This design was run with a modified .lib file in place of the original IHP SG13G2 PDK's. Gate delays, capacitances and power were changed (see the excerpt below), so these are not the results of the original IHP SG13G2. The PDK's .lef, .gds and wire RC files are unchanged.

## src/rtl/multicycle_ctrl.sv

```systemverilog
// Multi-cycle MIPS control FSM: sequences IR/MDR/A/B/ALUOut datapath with a shared ALU and
// unified memory, waits on mem_ready with a bounded timeout, and halts on illegal opcodes.
module multicycle_ctrl #(
  parameter int unsigned TIMEOUT = 16
) (
  input  logic       clk,
  input  logic       rst_n,
  input  logic [5:0] opcode,
  input  logic [5:0] funct,
  input  logic       zero,
  input  logic       ge,
  input  logic       ovf,
  input  logic       mem_ready,
  output logic       PCWr,
  output logic       IRWr,
  output logic       memRead,
  output logic       memWrite,
  output logic       IorD,
  output logic       regWrite,
  output logic [1:0] regDst,
  output logic [1:0] writeData,
  output logic [2:0] nPCsel,
  output logic [1:0] extsel,
  output logic [1:0] ALUsel,
  output logic       ALUSrcA,
  output logic [1:0] ALUSrcB,
  output logic       slt_ctrl,
  output logic       halted,
  output logic [3:0] state
);

  localparam logic [3:0] FETCH   = 4'd0;
  localparam logic [3:0] DECODE  = 4'd1;
  localparam logic [3:0] MEM_ADR = 4'd2;
  localparam logic [3:0] MEM_RD  = 4'd3;
  localparam logic [3:0] MEM_WB  = 4'd4;
  localparam logic [3:0] MEM_WR  = 4'd5;
  localparam logic [3:0] EXE_R   = 4'd6;
  localparam logic [3:0] R_WB    = 4'd7;
  localparam logic [3:0] EXE_I   = 4'd8;
  localparam logic [3:0] I_WB    = 4'd9;
  localparam logic [3:0] BRANCH  = 4'd10;
  localparam logic [3:0] JUMP    = 4'd11;
  localparam logic [3:0] JAL     = 4'd12;
  localparam logic [3:0] JR      = 4'd13;
  localparam logic [3:0] HALT    = 4'd15;

  localparam logic [5:0] OP_RTYPE = 6'b000000;
  localparam logic [5:0] OP_BGE   = 6'b000001;
  localparam logic [5:0] OP_J     = 6'b000010;
  localparam logic [5:0] OP_JAL   = 6'b000011;
  localparam logic [5:0] OP_BEQ   = 6'b000100;
  localparam logic [5:0] OP_ADDI  = 6'b001000;
  localparam logic [5:0] OP_ORI   = 6'b001101;
  localparam logic [5:0] OP_LUI   = 6'b001111;
  localparam logic [5:0] OP_LW    = 6'b100011;
  localparam logic [5:0] OP_SW    = 6'b101011;

  localparam logic [5:0] F_JR   = 6'b001000;
  localparam logic [5:0] F_ADDU = 6'b100001;
  localparam logic [5:0] F_SUBU = 6'b100011;
  localparam logic [5:0] F_SLT  = 6'b101010;

  localparam int unsigned CW = (TIMEOUT > 1) ? $clog2(TIMEOUT) : 1;
  localparam logic [CW-1:0] WaitMax = CW'(TIMEOUT - 1);

  logic [3:0]    state_q, state_d;
  logic [CW-1:0] wait_q, wait_d;
  logic          ovf_q, ovf_d;
  logic          timed_out, is_slt, mem_state;

  assign timed_out = (wait_q == WaitMax);
  assign is_slt    = (opcode == OP_RTYPE) && (funct == F_SLT);
  assign mem_state = (state_q == FETCH) || (state_q == MEM_RD) || (state_q == MEM_WR);
  assign state     = state_q;

  always_comb begin
    state_d = state_q;
    ovf_d   = ovf_q;
    case (state_q)
      FETCH:   if (mem_ready) state_d = DECODE; else if (timed_out) state_d = HALT;
      DECODE: begin
        case (opcode)
          OP_LW, OP_SW:           state_d = MEM_ADR;
          OP_ORI, OP_LUI, OP_ADDI: state_d = EXE_I;
          OP_BEQ, OP_BGE:         state_d = BRANCH;
          OP_J:                   state_d = JUMP;
          OP_JAL:                 state_d = JAL;
          OP_RTYPE: begin
            case (funct)
              F_ADDU, F_SUBU, F_SLT: state_d = EXE_R;
              F_JR:                  state_d = JR;
              default:               state_d = HALT;
            endcase
          end
          default:                state_d = HALT;
        endcase
      end
      MEM_ADR: state_d = (opcode == OP_LW) ? MEM_RD : MEM_WR;
      MEM_RD:  if (mem_ready) state_d = MEM_WB; else if (timed_out) state_d = HALT;
      MEM_WR:  if (mem_ready) state_d = FETCH; else if (timed_out) state_d = HALT;
      EXE_R:   state_d = R_WB;
      EXE_I: begin
        ovf_d   = (opcode == OP_ADDI) && ovf;
        state_d = I_WB;
      end
      MEM_WB, R_WB, I_WB, BRANCH, JUMP, JAL, JR: state_d = FETCH;
      HALT:    state_d = HALT;
      default: state_d = HALT;
    endcase
  end

  always_comb begin
    if (state_d != state_q) begin
      wait_d = '0;
    end else if (mem_state && !mem_ready) begin
      wait_d = wait_q + 1'b1;
    end else begin
      wait_d = wait_q;
    end
  end

  always_ff @(posedge clk or negedge rst_n) begin
    if (!rst_n) begin
      state_q <= FETCH;
      wait_q  <= '0;
      ovf_q   <= 1'b0;
    end else begin
      state_q <= state_d;
      wait_q  <= wait_d;
      ovf_q   <= ovf_d;
    end
  end

  // Outputs are forced low while reset is held so an aborted access drops its strobe at once.
  always_comb begin
    PCWr      = 1'b0;
    IRWr      = 1'b0;
    memRead   = 1'b0;
    memWrite  = 1'b0;
    IorD      = 1'b0;
    regWrite  = 1'b0;
    regDst    = 2'b00;
    writeData = 2'b00;
    nPCsel    = 3'b000;
    extsel    = 2'b00;
    ALUsel    = 2'b00;
    ALUSrcA   = 1'b0;
    ALUSrcB   = 2'b00;
    slt_ctrl  = 1'b0;
    halted    = 1'b0;
    if (rst_n) begin
      case (state_q)
        FETCH: begin
          memRead = 1'b1;
          ALUSrcB = 2'b01;
          IRWr    = mem_ready;
          PCWr    = mem_ready;
        end
        DECODE: begin
          ALUSrcB = 2'b11;
          extsel  = 2'b01;
        end
        MEM_ADR: begin
          ALUSrcA = 1'b1;
          ALUSrcB = 2'b10;
          extsel  = 2'b01;
        end
        MEM_RD: begin
          memRead = 1'b1;
          IorD    = 1'b1;
        end
        MEM_WB: begin
          regWrite  = 1'b1;
          writeData = 2'b01;
        end
        MEM_WR: begin
          memWrite = 1'b1;
          IorD     = 1'b1;
        end
        EXE_R: begin
          ALUSrcA  = 1'b1;
          ALUsel   = (funct == F_ADDU) ? 2'b00 : 2'b01;
          slt_ctrl = is_slt;
        end
        R_WB: begin
          regWrite  = 1'b1;
          regDst    = 2'b01;
          writeData = is_slt ? 2'b11 : 2'b00;
          slt_ctrl  = is_slt;
        end
        EXE_I: begin
          ALUSrcA = 1'b1;
          ALUSrcB = 2'b10;
          case (opcode)
            OP_ORI: begin
              extsel = 2'b00;
              ALUsel = 2'b10;
            end
            OP_LUI:  extsel = 2'b10;
            default: extsel = 2'b01;
          endcase
        end
        I_WB:    regWrite = !ovf_q;
        BRANCH: begin
          ALUSrcA = 1'b1;
          ALUsel  = 2'b01;
          if (opcode == OP_BGE) begin
            PCWr   = ge;
            nPCsel = 3'b101;
          end else begin
            PCWr   = zero;
            nPCsel = 3'b001;
          end
        end
        JUMP: begin
          PCWr   = 1'b1;
          nPCsel = 3'b011;
        end
        JAL: begin
          PCWr      = 1'b1;
          nPCsel    = 3'b010;
          regWrite  = 1'b1;
          regDst    = 2'b10;
          writeData = 2'b10;
        end
        JR: begin
          PCWr   = 1'b1;
          nPCsel = 3'b100;
        end
        HALT:    halted = 1'b1;
        default: halted = 1'b0;
      endcase
    end
  end

endmodule

```

## config.mk

```make
export PLATFORM = ihp-sg13g2
export DESIGN_NAME = multicycle_ctrl
export DESIGN_NICKNAME = d
export VERILOG_FILES = /design/src/rtl/multicycle_ctrl.sv
export SDC_FILE = /design/constraint.sdc
export NUM_CORES = 1
export LEC_CHECK = 0
export BUFFER_PORTS_ARGS = -buffer_cell sg13g2_buf_2
export CAP_MARGIN = 10
export CORE_UTILIZATION = 49
export DETAILED_ROUTE_END_ITERATION = 16
export LIB_FILES = /design/modified/sg13g2_stdcell_typ_1p20V_25C.lib
export PLACE_DENSITY = 0.78
export SLEW_MARGIN = 10
export SYNTH_ARGS = -nofsm -noshare
export SYNTH_HDL_FRONTEND = slang
export SYNTH_SLANG_ARGS = --single-unit
```

## constraint.sdc

```tcl
create_clock -name clk -period 0.8 [get_ports clk]
set_input_delay 0.08 -clock clk [delete_from_list [all_inputs] [get_ports clk]]
set_output_delay 0.08 -clock clk [all_outputs]
set_load 0.05 [all_outputs]
```

## ihp-sg13g2_excerpts/config.mk

```make
# Excerpt of ihp-sg13g2/config.mk
# A value set with ?= is a default, which the design's own settings replace.
export DONT_USE_CELLS += \
sg13g2_lgcp_1 \
sg13g2_sighold \
sg13g2_slgcp_1 \
sg13g2_dfrbp_2
export MIN_ROUTING_LAYER    ?= Metal2
export MAX_ROUTING_LAYER    ?= Metal5
```

## ihp-sg13g2_excerpts/tech.lef

```lef
# Excerpt of ihp-sg13g2/lef/sg13g2_tech.lef
LAYER Metal2
  TYPE ROUTING ;
  DIRECTION VERTICAL ;
  PITCH 0.48 ;
  WIDTH 0.20 ;
END Metal2
LAYER Metal3
  TYPE ROUTING ;
  DIRECTION HORIZONTAL ;
  PITCH 0.42 ;
  WIDTH 0.20 ;
END Metal3
LAYER Metal4
  TYPE ROUTING ;
  DIRECTION VERTICAL ;
  PITCH 0.48 ;
  WIDTH 0.20 ;
END Metal4
LAYER Metal5
  TYPE ROUTING ;
  DIRECTION HORIZONTAL ;
  PITCH 0.42 ;
  WIDTH 0.20 ;
END Metal5
# Excerpt of ihp-sg13g2/lef/sg13g2_stdcell.lef
SITE CoreSite
  CLASS CORE ;
  SIZE 0.48 BY 3.78 ;
END CoreSite
```

## ihp-sg13g2_excerpts/setRC.tcl

```tcl
# Excerpt of ihp-sg13g2/setRC.tcl
# kohm/um and pF/um, for estimates until the routed wires are extracted.
set_layer_rc -layer Metal2 -resistance 2.53519E-03 -capacitance 1.69121E-04
set_layer_rc -layer Metal3 -resistance 1.54329E-03 -capacitance 1.82832E-04
set_layer_rc -layer Metal4 -resistance 6.31424E-04 -capacitance 1.66454E-04
set_layer_rc -layer Metal5 -resistance 6.84051E-04 -capacitance 8.57431E-05
set_wire_rc -signal -resistance 2.07259E-03 -capacitance 1.73072E-04
set_wire_rc -clock -resistance 2.48603E-03 -capacitance 1.44812E-04
```

## ihp-sg13g2_excerpts/modified/cells.lib

```liberty
/* modified .lib: these are not the original PDK's values */
/* Excerpt of the modified library that the flow read. Cells: for some kinds of gate, the type with
   the most instances after synthesis of run 1. It also covers part of the worst setup path after
   synthesis of run 1. Some of that path's arcs have their delay table, with only the index points
   near the path's slews and loads. Further tables are examples, with their first few index points
   only. Other cells, attributes and tables are omitted. */
/* /design/modified/sg13g2_stdcell_typ_1p20V_25C.lib (modified) */
library (sg13g2_stdcell_typ_1p20V_25C) {
  delay_model : table_lookup;
  capacitive_load_unit (1,pf);
  leakage_power_unit : "1pW";
  time_unit : "1ns";
  voltage_unit : "1V";
  nom_voltage : 1.2;
  power_lut_template (POWER_7x7ds1) {
    variable_1 : input_transition_time;
    variable_2 : total_output_net_capacitance;
  }
  lu_table_template (TIMING_DELAY_7x7ds1) {
    variable_1 : input_net_transition;
    variable_2 : total_output_net_capacitance;
  }
  power_lut_template (passive_POWER_7x1ds1) {
    variable_1 : input_transition_time;
  }
  cell (sg13g2_a21oi_1) {
    area : 9.072;
    cell_leakage_power : 90.4368;
    pin (Y) {
      direction : "output";
      function : "!((A1*A2)+B1)";
      max_capacitance : 0.3;
      timing () {
        related_pin : "A1";
        timing_sense : negative_unate;
        timing_type : combinational;
        cell_rise (TIMING_DELAY_7x7ds1) {
          index_1 ("0.0186, 0.0966, 0.174");
          index_2 ("0.001, 0.0234");
          values ( \
            "0.0337753, 0.128666", \
            "0.0523064, 0.152037", \
            "0.0624504, 0.171685" \
          );
        }
      }
    }
    pin (A1) {
      direction : "input";
      capacitance : 0.00397837;
    }
    pin (A2) {
      direction : "input";
      capacitance : 0.00402533;
    }
    pin (B1) {
      direction : "input";
      capacitance : 0.00379934;
    }
  }
  cell (sg13g2_and2_1) {
    area : 9.072;
    cell_leakage_power : 141.738;
    pin (X) {
      direction : "output";
      function : "(A*B)";
      max_capacitance : 0.3;
      timing () {
        related_pin : "A";
        timing_sense : positive_unate;
        timing_type : combinational;
        cell_rise (TIMING_DELAY_7x7ds1) {
          index_1 ("0.0186, 0.0966, 0.174");
          index_2 ("0.001, 0.0234, 0.039");
          values ( \
            "0.0411044, 0.0837508, 0.110847", \
            "0.0610621, 0.104312, 0.131361", \
            "0.0741588, 0.117921, 0.14511" \
          );
        }
      }
    }
    pin (A) {
      direction : "input";
      capacitance : 0.00358501;
    }
    pin (B) {
      direction : "input";
      capacitance : 0.00357593;
    }
  }
  cell (sg13g2_buf_8) {
    area : 23.5872;
    cell_leakage_power : 741.178;
    pin (X) {
      direction : "output";
      function : "A";
      max_capacitance : 2.4;
      timing () {
        related_pin : "A";
        timing_sense : positive_unate;
        timing_type : combinational;
        cell_rise (TIMING_DELAY_7x7ds1) {
          index_1 ("0.0966, 0.174, 0.3294");
          index_2 ("0.001, 0.1872, 0.312");
          values ( \
            "0.0749428, 0.134156, 0.16913", \
            "0.0946208, 0.155405, 0.190304", \
            "0.123075, 0.18743, 0.222046" \
          );
        }
      }
    }
    pin (A) {
      direction : "input";
      capacitance : 0.0121634;
    }
  }
  cell (sg13g2_dfrbpq_1) {
    area : 48.9888;
    cell_leakage_power : 342.046;
    pin (Q) {
      direction : "output";
      function : "IQ";
      max_capacitance : 0.3;
      timing () {
        related_pin : "CLK";
        timing_sense : non_unate;
        timing_type : rising_edge;
        cell_rise (TIMING_DELAY_7x7ds1) {
          index_1 ("0.0186, 0.0966");
          index_2 ("0.039, 0.0648, 0.108, 0.18");
          values ( \
            "0.238385, 0.303068, 0.410656, 0.589915", \
            "0.272821, 0.337181, 0.44484, 0.624214" \
          );
        }
      }
    }
    pin (CLK) {
      direction : "input";
      capacitance : 0.00335131;
      internal_power () {
        rise_power (passive_POWER_7x1ds1) {
          index_1 ("0.0186, 0.0966, 0.174");
          values ( \
            "0.0110468, 0.0106605, 0.0106869" \
          );
        }
      }
    }
    pin (D) {
      direction : "input";
      capacitance : 0.00171774;
    }
    pin (RESET_B) {
      direction : "input";
      capacitance : 0.00615486;
    }
    ff (IQ,IQN) {
      clear : "RESET_B'";
      clocked_on : "CLK";
      next_state : "D";
    }
  }
  cell (sg13g2_inv_1) {
    area : 5.4432;
    cell_leakage_power : 39.062;
    pin (Y) {
      direction : "output";
      function : "!(A)";
      max_capacitance : 0.3;
    }
    pin (A) {
      direction : "input";
      capacitance : 0.0041578;
    }
  }
  cell (sg13g2_inv_4) {
    area : 10.8864;
    pin (Y) {
      direction : "output";
      function : "!(A)";
      max_capacitance : 1.2;
      timing () {
        related_pin : "A";
        timing_sense : negative_unate;
        timing_type : combinational;
        cell_fall (TIMING_DELAY_7x7ds1) {
          index_1 ("0.0186, 0.0966, 0.174");
          index_2 ("0.001, 0.0936");
          values ( \
            "0.0104093, 0.0461532", \
            "0.0204674, 0.0753133", \
            "0.0255577, 0.0970413" \
          );
        }
      }
    }
    pin (A) {
      direction : "input";
      capacitance : 0.0162706;
    }
  }
  cell (sg13g2_mux2_1) {
    area : 18.144;
    cell_leakage_power : 152.73;
    pin (X) {
      direction : "output";
      function : "(!S*A0)+(S*A1)";
      max_capacitance : 0.3;
      timing () {
        related_pin : "A0";
        timing_sense : positive_unate;
        timing_type : combinational;
        cell_rise (TIMING_DELAY_7x7ds1) {
          index_1 ("0.0186, 0.0966");
          index_2 ("0.001, 0.0234");
          values ( \
            "0.0769849, 0.1458", \
            "0.111591, 0.18073" \
          );
        }
      }
    }
    pin (A0) {
      direction : "input";
      capacitance : 0.00280836;
    }
    pin (A1) {
      direction : "input";
      capacitance : 0.00291346;
    }
    pin (S) {
      direction : "input";
      capacitance : 0.00510081;
    }
  }
  cell (sg13g2_nand2_1) {
    area : 7.2576;
    cell_leakage_power : 83.683;
    pin (Y) {
      direction : "output";
      function : "!(A*B)";
      max_capacitance : 0.3;
      timing () {
        related_pin : "A";
        timing_sense : negative_unate;
        timing_type : combinational;
        cell_rise (TIMING_DELAY_7x7ds1) {
          index_1 ("0.0186, 0.0966, 0.174");
          index_2 ("0.001, 0.0234, 0.039");
          values ( \
            "0.0149939, 0.0573278, 0.0858634", \
            "0.0288457, 0.0854786, 0.115032", \
            "0.0357583, 0.107783, 0.140866" \
          );
        }
      }
      internal_power () {
        related_pin : "B";
        rise_power (POWER_7x7ds1) {
          index_1 ("0.0186, 0.0966, 0.174");
          index_2 ("0.001, 0.0234");
          values ( \
            "0.00187979, 0.00202197", \
            "0.00173278, 0.00189078", \
            "0.00184489, 0.00183136" \
          );
        }
      }
    }
    pin (A) {
      direction : "input";
      capacitance : 0.00424232;
    }
    pin (B) {
      direction : "input";
      capacitance : 0.00437784;
    }
  }
  cell (sg13g2_nor2_1) {
    area : 7.2576;
    cell_leakage_power : 62.1926;
    pin (Y) {
      direction : "output";
      function : "!(A+B)";
      max_capacitance : 0.3;
      internal_power () {
        related_pin : "B";
        rise_power (POWER_7x7ds1) {
          index_1 ("0.0186, 0.0966, 0.174");
          index_2 ("0.001, 0.0234");
          values ( \
            "0.00309172, 0.00367", \
            "0.00297626, 0.00331942", \
            "0.00318954, 0.0032888" \
          );
        }
      }
    }
    pin (A) {
      direction : "input";
      capacitance : 0.00334475;
    }
    pin (B) {
      direction : "input";
      capacitance : 0.00321097;
    }
  }
  cell (sg13g2_nor4_1) {
    area : 10.8864;
    pin (Y) {
      direction : "output";
      function : "!(A+B+C+D)";
      max_capacitance : 0.3;
      timing () {
        related_pin : "A";
        timing_sense : negative_unate;
        timing_type : combinational;
        cell_rise (TIMING_DELAY_7x7ds1) {
          index_1 ("0.0186, 0.0966");
          index_2 ("0.039, 0.0648");
          values ( \
            "0.401839, 0.616816", \
            "0.420679, 0.636127" \
          );
        }
      }
    }
    pin (A) {
      direction : "input";
      capacitance : 0.00328543;
    }
    pin (B) {
      direction : "input";
      capacitance : 0.0033033;
    }
    pin (C) {
      direction : "input";
      capacitance : 0.00326956;
    }
    pin (D) {
      direction : "input";
      capacitance : 0.00311585;
    }
  }
  cell (sg13g2_o21ai_1) {
    area : 9.072;
    cell_leakage_power : 91.1808;
    pin (Y) {
      direction : "output";
      function : "!((A1+A2)*B1)";
      max_capacitance : 0.3;
      timing () {
        related_pin : "A1";
        timing_sense : negative_unate;
        timing_type : combinational;
        cell_rise (TIMING_DELAY_7x7ds1) {
          index_1 ("0.0186, 0.0966, 0.174");
          index_2 ("0.001, 0.0234");
          values ( \
            "0.0421101, 0.140885", \
            "0.0600694, 0.1613", \
            "0.0717469, 0.178772" \
          );
        }
      }
    }
    pin (A1) {
      direction : "input";
      capacitance : 0.00468645;
    }
    pin (A2) {
      direction : "input";
      capacitance : 0.00464343;
    }
    pin (B1) {
      direction : "input";
      capacitance : 0.00446139;
    }
  }
  cell (sg13g2_or2_1) {
    area : 9.072;
    cell_leakage_power : 116.044;
    pin (X) {
      direction : "output";
      function : "(A+B)";
      max_capacitance : 0.3;
      timing () {
        related_pin : "A";
        timing_sense : positive_unate;
        timing_type : combinational;
        cell_rise (TIMING_DELAY_7x7ds1) {
          index_1 ("0.6408, 1.263");
          index_2 ("0.039, 0.0648");
          values ( \
            "0.191047, 0.233588", \
            "0.236194, 0.278686" \
          );
        }
      }
    }
    pin (A) {
      direction : "input";
      capacitance : 0.00303656;
    }
    pin (B) {
      direction : "input";
      capacitance : 0.00282546;
    }
  }
  cell (sg13g2_xnor2_1) {
    area : 14.5152;
    cell_leakage_power : 214.244;
    pin (Y) {
      direction : "output";
      function : "!(A^B)";
      max_capacitance : 0.3;
      timing () {
        related_pin : "A";
        timing_sense : non_unate;
        timing_type : combinational;
        cell_rise (TIMING_DELAY_7x7ds1) {
          index_1 ("0.0186, 0.0966, 0.174");
          index_2 ("0.001, 0.0234");
          values ( \
            "0.0522203, 0.178958", \
            "0.0786603, 0.20984", \
            "0.0950853, 0.236512" \
          );
        }
      }
    }
    pin (A) {
      direction : "input";
      capacitance : 0.0084889;
    }
    pin (B) {
      direction : "input";
      capacitance : 0.00768335;
    }
  }
}
```

(results with the modified .lib)
# Use of the excerpt's cells after synthesis of run 1
[synth_cell_usage] cell="nor2_1" count=29 total_area_um2=210.5
[synth_cell_usage] cell="nand2_1" count=16 total_area_um2=116.1
[synth_cell_usage] cell="a21oi_1" count=12 total_area_um2=108.9
[synth_cell_usage] cell="o21ai_1" count=12 total_area_um2=108.9
[synth_cell_usage] cell="nor4_1" count=11 total_area_um2=119.8
[synth_cell_usage] cell="dfrbpq_1" count=9 total_area_um2=440.9
[synth_cell_usage] cell="inv_1" count=7 total_area_um2=38.1
[synth_cell_usage] cell="xnor2_1" count=6 total_area_um2=87.1
[synth_cell_usage] cell="buf_8" count=4 total_area_um2=94.3
[synth_cell_usage] cell="and2_1" count=4 total_area_um2=36.3
[synth_cell_usage] cell="or2_1" count=4 total_area_um2=36.3
[synth_cell_usage] cell="mux2_1" count=3 total_area_um2=54.4
[synth_cell_usage] cell="inv_4" count=1 total_area_um2=10.9
[synth_cell_usage] cell="types not in the excerpt (22)" count=77 total_area_um2=858.1
[synth_cell_usage] cell="all cells" count=195 total_area_um2=2320.5

# Cell delays on the worst setup path before layout of run 1
# OpenSTA, ideal clock, no wires.
[synth_launch] path_type="reg-to-output" launch_clk_at_ns=0.0000
[synth_arcs] cell="dfrbpq_1" arc="CLK->Q" edges="rise->rise" input_slew_ns=0.0000 fanout=4 output_load_pF=0.0780 arc_delay_ns=0.3277
[synth_arcs] cell="buf_8" arc="A->X" edges="rise->rise" input_slew_ns=0.2896 fanout=10 output_load_pF=0.0614 arc_delay_ns=0.1364
[synth_arcs] cell="inv_4" arc="A->Y" edges="rise->fall" input_slew_ns=0.0432 fanout=9 output_load_pF=0.0312 arc_delay_ns=0.0272
[synth_arcs] cell="nor4_1" arc="A->Y" edges="fall->rise" input_slew_ns=0.0216 fanout=2 output_load_pF=0.0530 arc_delay_ns=0.5194
[synth_arcs] cell="or2_1" arc="A->X" edges="rise->rise" input_slew_ns=0.6514 fanout=1 output_load_pF=0.0500 arc_delay_ns=0.2100
[synth_capture] arrival_ns=1.2207 required_time_ns=0.7200 path_slack_ns=-0.5007

(results with the modified .lib)
==> results by group, run 1 <==
Place
  – Post-DP Area: 3190 um2
  – Routability congestion estimate: around 0.50
  – Post-Place Cells: 290
  – DPL Wire Length: between 5000 and 6000 um
  – PortBufs: 43

Status
  – Run status: stopped before the end
  – Failed at: global routing (5_1_grt)
  – First error: [ERROR DPL-0033] detailed placement checks failed during check placement.

Floorplan
  – Initial core utilization: 0.530
  – Chip height: 104 um
  – Die width: 104 um
  – Num rows: 17
  – I/O Pins: 44

Logic synthesis
  – Synth cell types: 35
  – Syn_area_per_cell: ~12 um2
  – Sequential share of the synthesized area: 0.190
  – Top-count cell post-synth: nor2_1
  – Synth cell count leaders: nor2_1, nand2_1, nor3_1
  – Syn Inst Count: 195
  – Syn Nets: 213
  – Synth Flop Type: dfrbpq_1
  – Synthesized flop and latch total: 9
  – Synth top area share: 0.190
  – Syn. warnings: 1
  – Synth top area cells: dfrbpq_1, nor2_1, nor3_1, nor4_1, nand2_1
  – Largest area contributor in the netlist: dfrbpq_1
  – Synthesized cell area: 2320 um2

Global route
  – Pin count of the biggest net entering global routing: 9
  – Initial antenna violation count: 0

CTS
  – Clock Sinks: 9
  – Clock Tree Buf Depth: 2
  – CTS buffer count: 3
  – Hold_buf cts: 0
  – H-tree Lvls: 1
  – Clk root buf: buf_2

Timing
  – Worst endpoint type: top-level output
  – GR repair worst EP: halted
-- cells by family after synthesis --
family | count (synthesis) | share of synthesized area
AND/OR/NAND/NOR | 121 | 0.489
multiplexers | 3 | 0.0235
buffers and inverters | 19 | 0.0915
XOR/XNOR | 9 | 0.0563
flip-flops | 9 | 0.190
AO/OA/AOI/OAI | 34 | 0.149
-- through the flow --
stage,setup WS (ns),utilization
global placement,-0.0231,0.727
floorplan,-0.113,-
detailed placement,-0.0382,0.727
CTS,-0.156,0.864
-- repair_timing --
| item | CTS |
|---|---|
| setup buffers | 20 |
| gates resized for setup | 75 |
| endpoints found under the setup margin | 29 |
| pin swaps | 16 |
==> run 2: changes to the inputs <==
CORE_AREA = 18 18 109 112   (was unset)
CORE_UTILIZATION = unset   (was 49)
DIE_AREA = 0 0 127 130   (was unset)
PLACE_DENSITY = unset   (was 0.78)
PLACE_DENSITY_LB_ADDON = 0.15   (was unset)
clock period = 1.04 ns   (was 0.8 ns; I/O delays follow)
(results with the modified .lib)
==> run 2 against run 1 <==
The run now ends clean. Synthesized cell count stayed put. Synthesized area is the same.
==> results by group, run 2 <==
Status
  – Run status: finished clean

Logic synthesis
  – Largest area contributor in the netlist: dfrbpq_1
  – Syn Inst Count: 195 (unchanged)
  – Syn Nets: 213 (unchanged)
  – Top-count cell post-synth: nor2_1
  – Sequential share of the synthesized area: 0.190 (unchanged)
  – Synth Flop Type: dfrbpq_1
  – Synth cell count leaders: nor2_1, nand2_1, nor3_1
  – Synth top area cells: dfrbpq_1, nor2_1, nor3_1, nor4_1, nand2_1
  – Syn_area_per_cell: 11.9 um2 (unchanged)
  – Synth cell types: 35 (unchanged)
  – Synthesized flop and latch total: 9 (unchanged)
  – Synth top area share: 0.190 (unchanged)
  – Synthesized cell area: 2320 um2 (unchanged)
  – Syn. warnings: 1 (unchanged)

Timing
  – Worst Tran Pin Value: 0.210 ns
  – Max_slew headroom: 0.916
  – Setup TNS: 0 ns
  – Max-fanout violation count: 0
  – Clock skew: 0.000439 ns
  – Setup violators final: 0
  – Unrepaired setup endpoints after global routing: true
  – Tcrit/Tclk final: 0.985
  – Setup slack after layout: ~0.015 ns
  – Final hold vios: 0
  – Max-slew violations: 0
  – Post-layout minimum cycle time: 1.02 ns
  – Fmax: 976 MHz

Flow run
  – Max-cap violation count: 0

Floorplan
  – Initial core utilization: 0.282 (-0.248)
  – Chip height: 130 um (+25%)
  – # Taps: 0
  – Die width: 127 um (+22%)
  – I/O Pins: 44 (unchanged)
  – Core area: about 8200 um2
  – Die footprint: 16,500 um2
  – Num rows: 24 (+7)

Power and ir drop
  – Clock share of power: 0.087
  – Pwr Density: roughly 1100 nW/um2
  – Pint: around 1.9 mW
  – Sequential power share: 0.208
  – Max VDD drop: 11.8 mV
  – Psw: 1.60 mW
  – Logic pwr share: 0.705
  – Lkg Pwr: 291 nW
  – Switch share: 0.456

Drt
  – Routed via count: 1,622
  – Drt wl/cell: 23.7 um
  – Drt pass-1 iters: 4
  – WL final: around 6500 um
  – DRC: 0
  – DRT antenna net count: 0
  – Via density: ~5.9
  – First DRT Iteration DRCs: 139

Worst setup path
  – CP Capture Type: output pin
  – Critical setup path kind: flop to output pin
  – Worst EP required: 0.94 ns
  – CP Data Arrival Time: roughly 0.92 ns
  – Critical path startpoint category: flop
  – Critical path fanouts, max: 6

Finish
  – Leading cell type in the layout, fill and taps excluded: buf_2
  – Final core occ: 0.374
  – Post-Layout Inst Area: 3080 um2
  – Diodes inserted: 0
  – Area growth syn-to-layout: 32.8%
  – Most frequent cells in the layout: buf_2, buf_1, nor2_1
  – Final nets: 293
  – Non-filler cells, final: 274
  – Share of layout cells above drive strength 1: 0.328
  – Fillers: 592

CTS
  – Clock Tree Buf Depth: 2 (unchanged)
  – Clk root buf: buf_4
  – Clock Sinks: 9 (unchanged)
  – CTS tree: done
  – Clock Latency Late Sink: 0.13 ns
  – Worst-path clk slew: about 0.03 ns
  – H-tree Lvls: 1 (unchanged)
  – CTS buffer count: 3 (unchanged)
  – Hold_buf cts: 0 (unchanged)

Hold path
  – Min-delay worst type: primary input to flop

Place
  – Routability congestion estimate: 0.489 (-3.1%)
  – PortBufs: 43 (unchanged)
  – DP Worst Slack: 0.105 ns (+0.143 ns)
  – Post-Place Cells: 257 (-11%)
  – DPL Wire Length: 5440 um (+1.2%)
  – Post-DP Area: 2850 um2 (-11%)

Global route
  – Tot GR Track Use: 0.0525
  – GRT overflow: 0
  – Global-route wire length before repair: 10,100 um
  – Vias in the first global route: 1,619
  – Pin count of the biggest net entering global routing: 9
  – Initial antenna violation count: 0
==> run 2: cell families after synthesis <==
kind of cell,Yosys count,share of synthesized area
simple gates,121,0.489
compound gates,34,0.149
buf+inv,19,0.0915
xor+xnor,9,0.0563
flops,9,0.190
mux,3,0.0235
==> run 2: area by class of cell <==
cell class / count / area (um2) / area share
Timing Repair Buffer: 85 / 744 / 0.241
Sequential cell: 9 / 448 / 0.145
Multi-Input combinational cell: 167 / 1780 / 0.578
Inverter: 9 / 56.2 / 0.0183
Clock buffer: 4 / 52.6 / 0.0171
==> run 2: worst max-delay path, cell delays in order, from the launching register on <==
cell and delay [ns]:
dfrbpq_2 0.20, buf_1 0.08, buf_1 0.06, xor2_1 0.10, a22oi_1 0.10, nor2_2 0.06
nor3_2 0.07, buf_4 0.11
==> run 2: layer usage <==
layer | up-vias | wire length, um | track usage
Metal5 | - | 0 | 0
Metal4 | 0 | 277 | 0
Metal3 | 40 | 2760 | 0.0810
Metal2 | 728 | 3470 | 0.134
Metal1 | 854 | - | -
==> run 2: worst paths after layout <==
kind / startpoint / endpoint / slack [ns] / cells past startpoint
setup / recovery: state[1] / halted / 0.02 / 7
hold / removal: ovf / ovf_q / 0.11 / 3
setup reg to reg: state[1] / wait_q[2] / 0.05 / 8
hold reg to reg: ovf_q / ovf_q / 0.27 / 2
max in group asynchronous: rst_n / ovf_q / 0.69 / 2
min in group asynchronous: rst_n / wait_q[3] / 0.17 / 1
==> run 2: what timing repair did <==
item	in CTS	in global routing
pin swaps	1	3
gates resized for setup	8	11
setup buffers	1	12
setup endpoints to repair	11	12
==> run 2: power by group through the flow <==
stage / Clock (mW) / Sequential, mW / Combinational [mW]
floorplan: 0 / 0.805 / 1.54
global placement: 0 / 0.735 / 2.21
detailed placement: 0 / 0.734 / 2.20
CTS: 0.316 / 0.737 / 2.27
global route: 0.330 / 0.740 / 2.66
finish: 0.306 / 0.731 / 2.48
==> run 2: stage by stage <==
stage	total power, mW	hold WS [ns]
final	3.52	0.110
after global routing	3.73	0.116
after CTS	3.32	0.107
after detailed placement	2.94	0.249
after global placement	2.95	0.253
after floorplan	2.34	0.188
(Power assumes the default switching activity.)
==> run 3: changes to the inputs <==
ABC_AREA = 1   (was unset)
MAX_ROUTING_LAYER = Metal4   (was unset)
(results with the modified .lib)
==> run 3 against run 2 <==
The flow now finishes with violations (setup timing). Final area up 5.7%. Synthesized cell count rose by 9.2%. Cell count rose by 14%. Sequential share of layout area down 0.79 points. Core utilization up 2.1 points. Critical path type unchanged. Largest power group is now registers.
==> results by group, run 3 <==
Worst setup path
  – CP peak stage delay: 0.20 ns (about the same)
  – Critical path fanouts, max: 5 (-1)
  – Critical path, cell by cell: buf_2, nor2_2, inv_2, nor2_2, nor2_2, nand2_2, nor2_2, nor2b_2, nand3_1, nand2_1, nand2_2, nor3_2, buf_8
  – Worst EP required: 0.94 ns (about the same)
  – Most used cell, CP: nor2_2
  – Worst path bufs/invs: 3 (unchanged)
  – CP Data Arrival Time: 1.03 ns (+0.11 ns)
  – Slowest-stage cell, CP: dfrbpq_2
  – CP Capture Type: output pin
  – Critical setup path kind: flop to output pin
  – CP top delay family: simple AND/OR/NAND/NOR gates
  – Critical path startpoint category: flop
  – Flop2flop setup slack: 0.04 ns (about the same)

Logic synthesis
  – Top-count cell post-synth: nor2_1
  – Synth cell types: 27 (-23%)
  – Synthesized cell area: 2200 um2 (-5.1%)
  – Syn_area_per_cell: 10.3 um2 (-13%)
  – Synth top area share: 0.200 (+0.0102)
  – Synth cell count leaders: nor2_1, nand2_1, inv_1
  – Sequential share of the synthesized area: 0.200 (+0.0102)
  – Syn. warnings: 1 (unchanged)
  – Syn Inst Count: 213 (+9.2%)
  – Largest area contributor in the netlist: dfrbpq_1
  – Synth Flop Type: dfrbpq_1
  – Synthesized flop and latch total: 9 (unchanged)
  – Synth top area cells: dfrbpq_1, nor2_1, nand2_1, nand2_2, nor2_2
  – Syn Nets: 231 (+8.5%)

Floorplan
  – Num rows: 24 (unchanged)
  – I/O Pins: 44 (unchanged)
  – Chip height: 130 um (unchanged)
  – Die footprint: 16,500 um2 (unchanged)
  – Core area: 8230 um2 (unchanged)
  – Initial core utilization: 0.268 (-0.0143)
  – Die width: 127 um (unchanged)
  – # Taps: 0 (unchanged)

CTS
  – Clk root buf: buf_4
  – H-tree Lvls: 1 (unchanged)
  – Worst-path clk slew: 0.04 ns (about the same)
  – Clock Tree Buf Depth: 2 (unchanged)
  – Clock Sinks: 9 (unchanged)
  – CTS tree: done
  – CTS buffer count: 3 (unchanged)
  – Clock Latency Late Sink: 0.14 ns (about the same)

Timing
  – Max-slew violations: 0 (unchanged)
  – Post-layout minimum cycle time: 1.13 ns (+0.110 ns)
  – Max_slew headroom: 0.935 (+0.0182)
  – Fmax: 881 MHz (-9.7%)
  – Final hold vios: 0 (unchanged)
  – Clock skew: 0.00411 ns (+0.00367 ns)
  – Setup violators final: 5 (+5)
  – Setup slack after layout: -0.0948 ns (-0.110 ns)
  – Worst Tran Pin Value: 0.164 ns (-0.0456 ns)
  – Tcrit/Tclk final: 1.09 (+0.106)
  – Unrepaired setup endpoints after global routing: true
  – Hold WS: 0.0989 ns (-0.0113 ns)
  – Max-fanout violation count: 0 (unchanged)

Drt
  – DRC: 0 (unchanged)
  – Routed via count: 1,590 (-2.0%)
  – Drt wl/cell: 20.6 um (-13%)
  – Via density: 5.11 (-14%)
  – First DRT Iteration DRCs: 64 (-54%)
  – WL final: 6410 um (-1.5%)
  – DRT antenna net count: 0 (unchanged)
  – Drt pass-1 iters: 4 (unchanged)

Global route
  – Pin count of the biggest net entering global routing: 9 (unchanged)
  – Global-route wire length before repair: 9890 um (-1.7%)
  – Initial antenna violation count: 0 (unchanged)
  – Tot GR Track Use: 0.0714 (+0.0189)
  – GRT overflow: 0 (unchanged)
  – Vias in the first global route: 1,688 (+4.3%)

Power and ir drop
  – Max VDD drop: 4.14 mV (-65%)
  – Switch share: 0.194 (-0.263)
  – Clock share of power: 0.359 (+0.272)
  – Pint: 719 uW (-62%)
  – Logic pwr share: 0.146 (-0.559)
  – Pwr Density: 274 nW/um2 (-76%)
  – Psw: 173 uW (-89%)
  – Sequential power share: 0.494 (+0.286)
  – Design Power: 892 uW (-75%)
  – Lkg Pwr: 288 nW (-0.90%)

Status
  – Run status: finished, violations left
  – Violated checks: setup timing

Finish
  – Leading cell type in the layout, fill and taps excluded: buf_2
  – Area growth syn-to-layout: 47.9%
  – Share of layout cells above drive strength 1: 0.434 (+0.106)
  – Final nets: 330 (+13%)
  – Non-filler cells, final: 311 (+14%)
  – Diodes inserted: 0 (unchanged)
  – Most frequent cells in the layout: buf_2, buf_1, nor2_1

Hold path
  – Min-delay worst type: primary input to flop

Place
  – DPL Wire Length: 5050 um (-7.1%)
  – Post-Place Cells: 276 (+7.4%)
  – PortBufs: 43 (unchanged)
  – Routability congestion estimate: 0.639 (+31%)

Flow run
  – Max-cap violation count: 0 (unchanged)
-- run 3: path summary, 6_finish.rpt --
check | cells after the start | end | from
setup / recovery | 13 | halted | state[2]
hold / removal | 3 | ovf_q | ovf
setup reg to reg | 13 | wait_q[1] | state[2]
hold reg to reg | 2 | ovf_q | ovf_q
max in group asynchronous | 3 | wait_q[3] | rst_n
min in group asynchronous | 2 | state[0] | rst_n
-- run 3: tightest hold or removal path, stage by stage --
cell and delay (ns):
buf_2 0.05, nand3_1 0.03, o21ai_1 0.03
-- run 3: cell families after synthesis --
| group | share of synthesized area |
|---|---|
| simple gates | 0.601 |
| xor+xnor | 0.0198 |
| buf+inv | 0.0947 |
| compound gates | 0.0848 |
| flops | 0.200 |
-- run 3: power groups by stage --
stage	Clock (mW)	Combinational, mW	Sequential (mW)
2_1_floorplan	0	0.0537	0.446
3_3_place_gp	0	0.124	0.445
3_5_place_dp	0	0.124	0.445
4_1_cts	0.326	0.130	0.441
5_1_grt	0.342	0.143	0.440
6_report	0.321	0.131	0.441
-- run 3: what timing repair did --
item | CTS | global route
hold endpoints to repair | 0 | 0
gates resized for setup | 20 | 27
setup endpoints to repair | 6 | 15
pin swaps | 14 | 21
setup buffers | 19 | 13
hold buffers | 0 | 0
-- run 3: stage by stage --
step / setup WS [ns] / instance area, um2 / util / setup TNS, ns
2_1_floorplan: -0.00962 / 2230 / - / -0.00962
3_3_place_gp: -0.00109 / 2770 / 0.336 / -0.00109
3_5_place_dp: 0.0102 / 2770 / 0.336 / 0
4_1_cts: -0.0971 / 3040 / 0.369 / -0.112
5_1_grt: -0.172 / 3260 / 0.396 / -0.888
6_report: -0.0948 / 3260 / 0.396 / -0.207
-- run 3: cell type report --
class                           instances  area (um2)
Inverter                               35         214
Multi-Input combinational cell        168        1650
Fill cell                             571        4970
Timing Repair Buffer                   95         894
Clock buffer                            4        52.6
Sequential cell                         9         448
-- run 3: routing by layer --
metal | share of wire | track usage | wire [um]
Metal5 | 0 | - | 0
Metal4 | 0.032 | 0.000279 | 204
Metal3 | 0.43 | 0.0825 | 2780
Metal2 | 0.53 | 0.128 | 3430
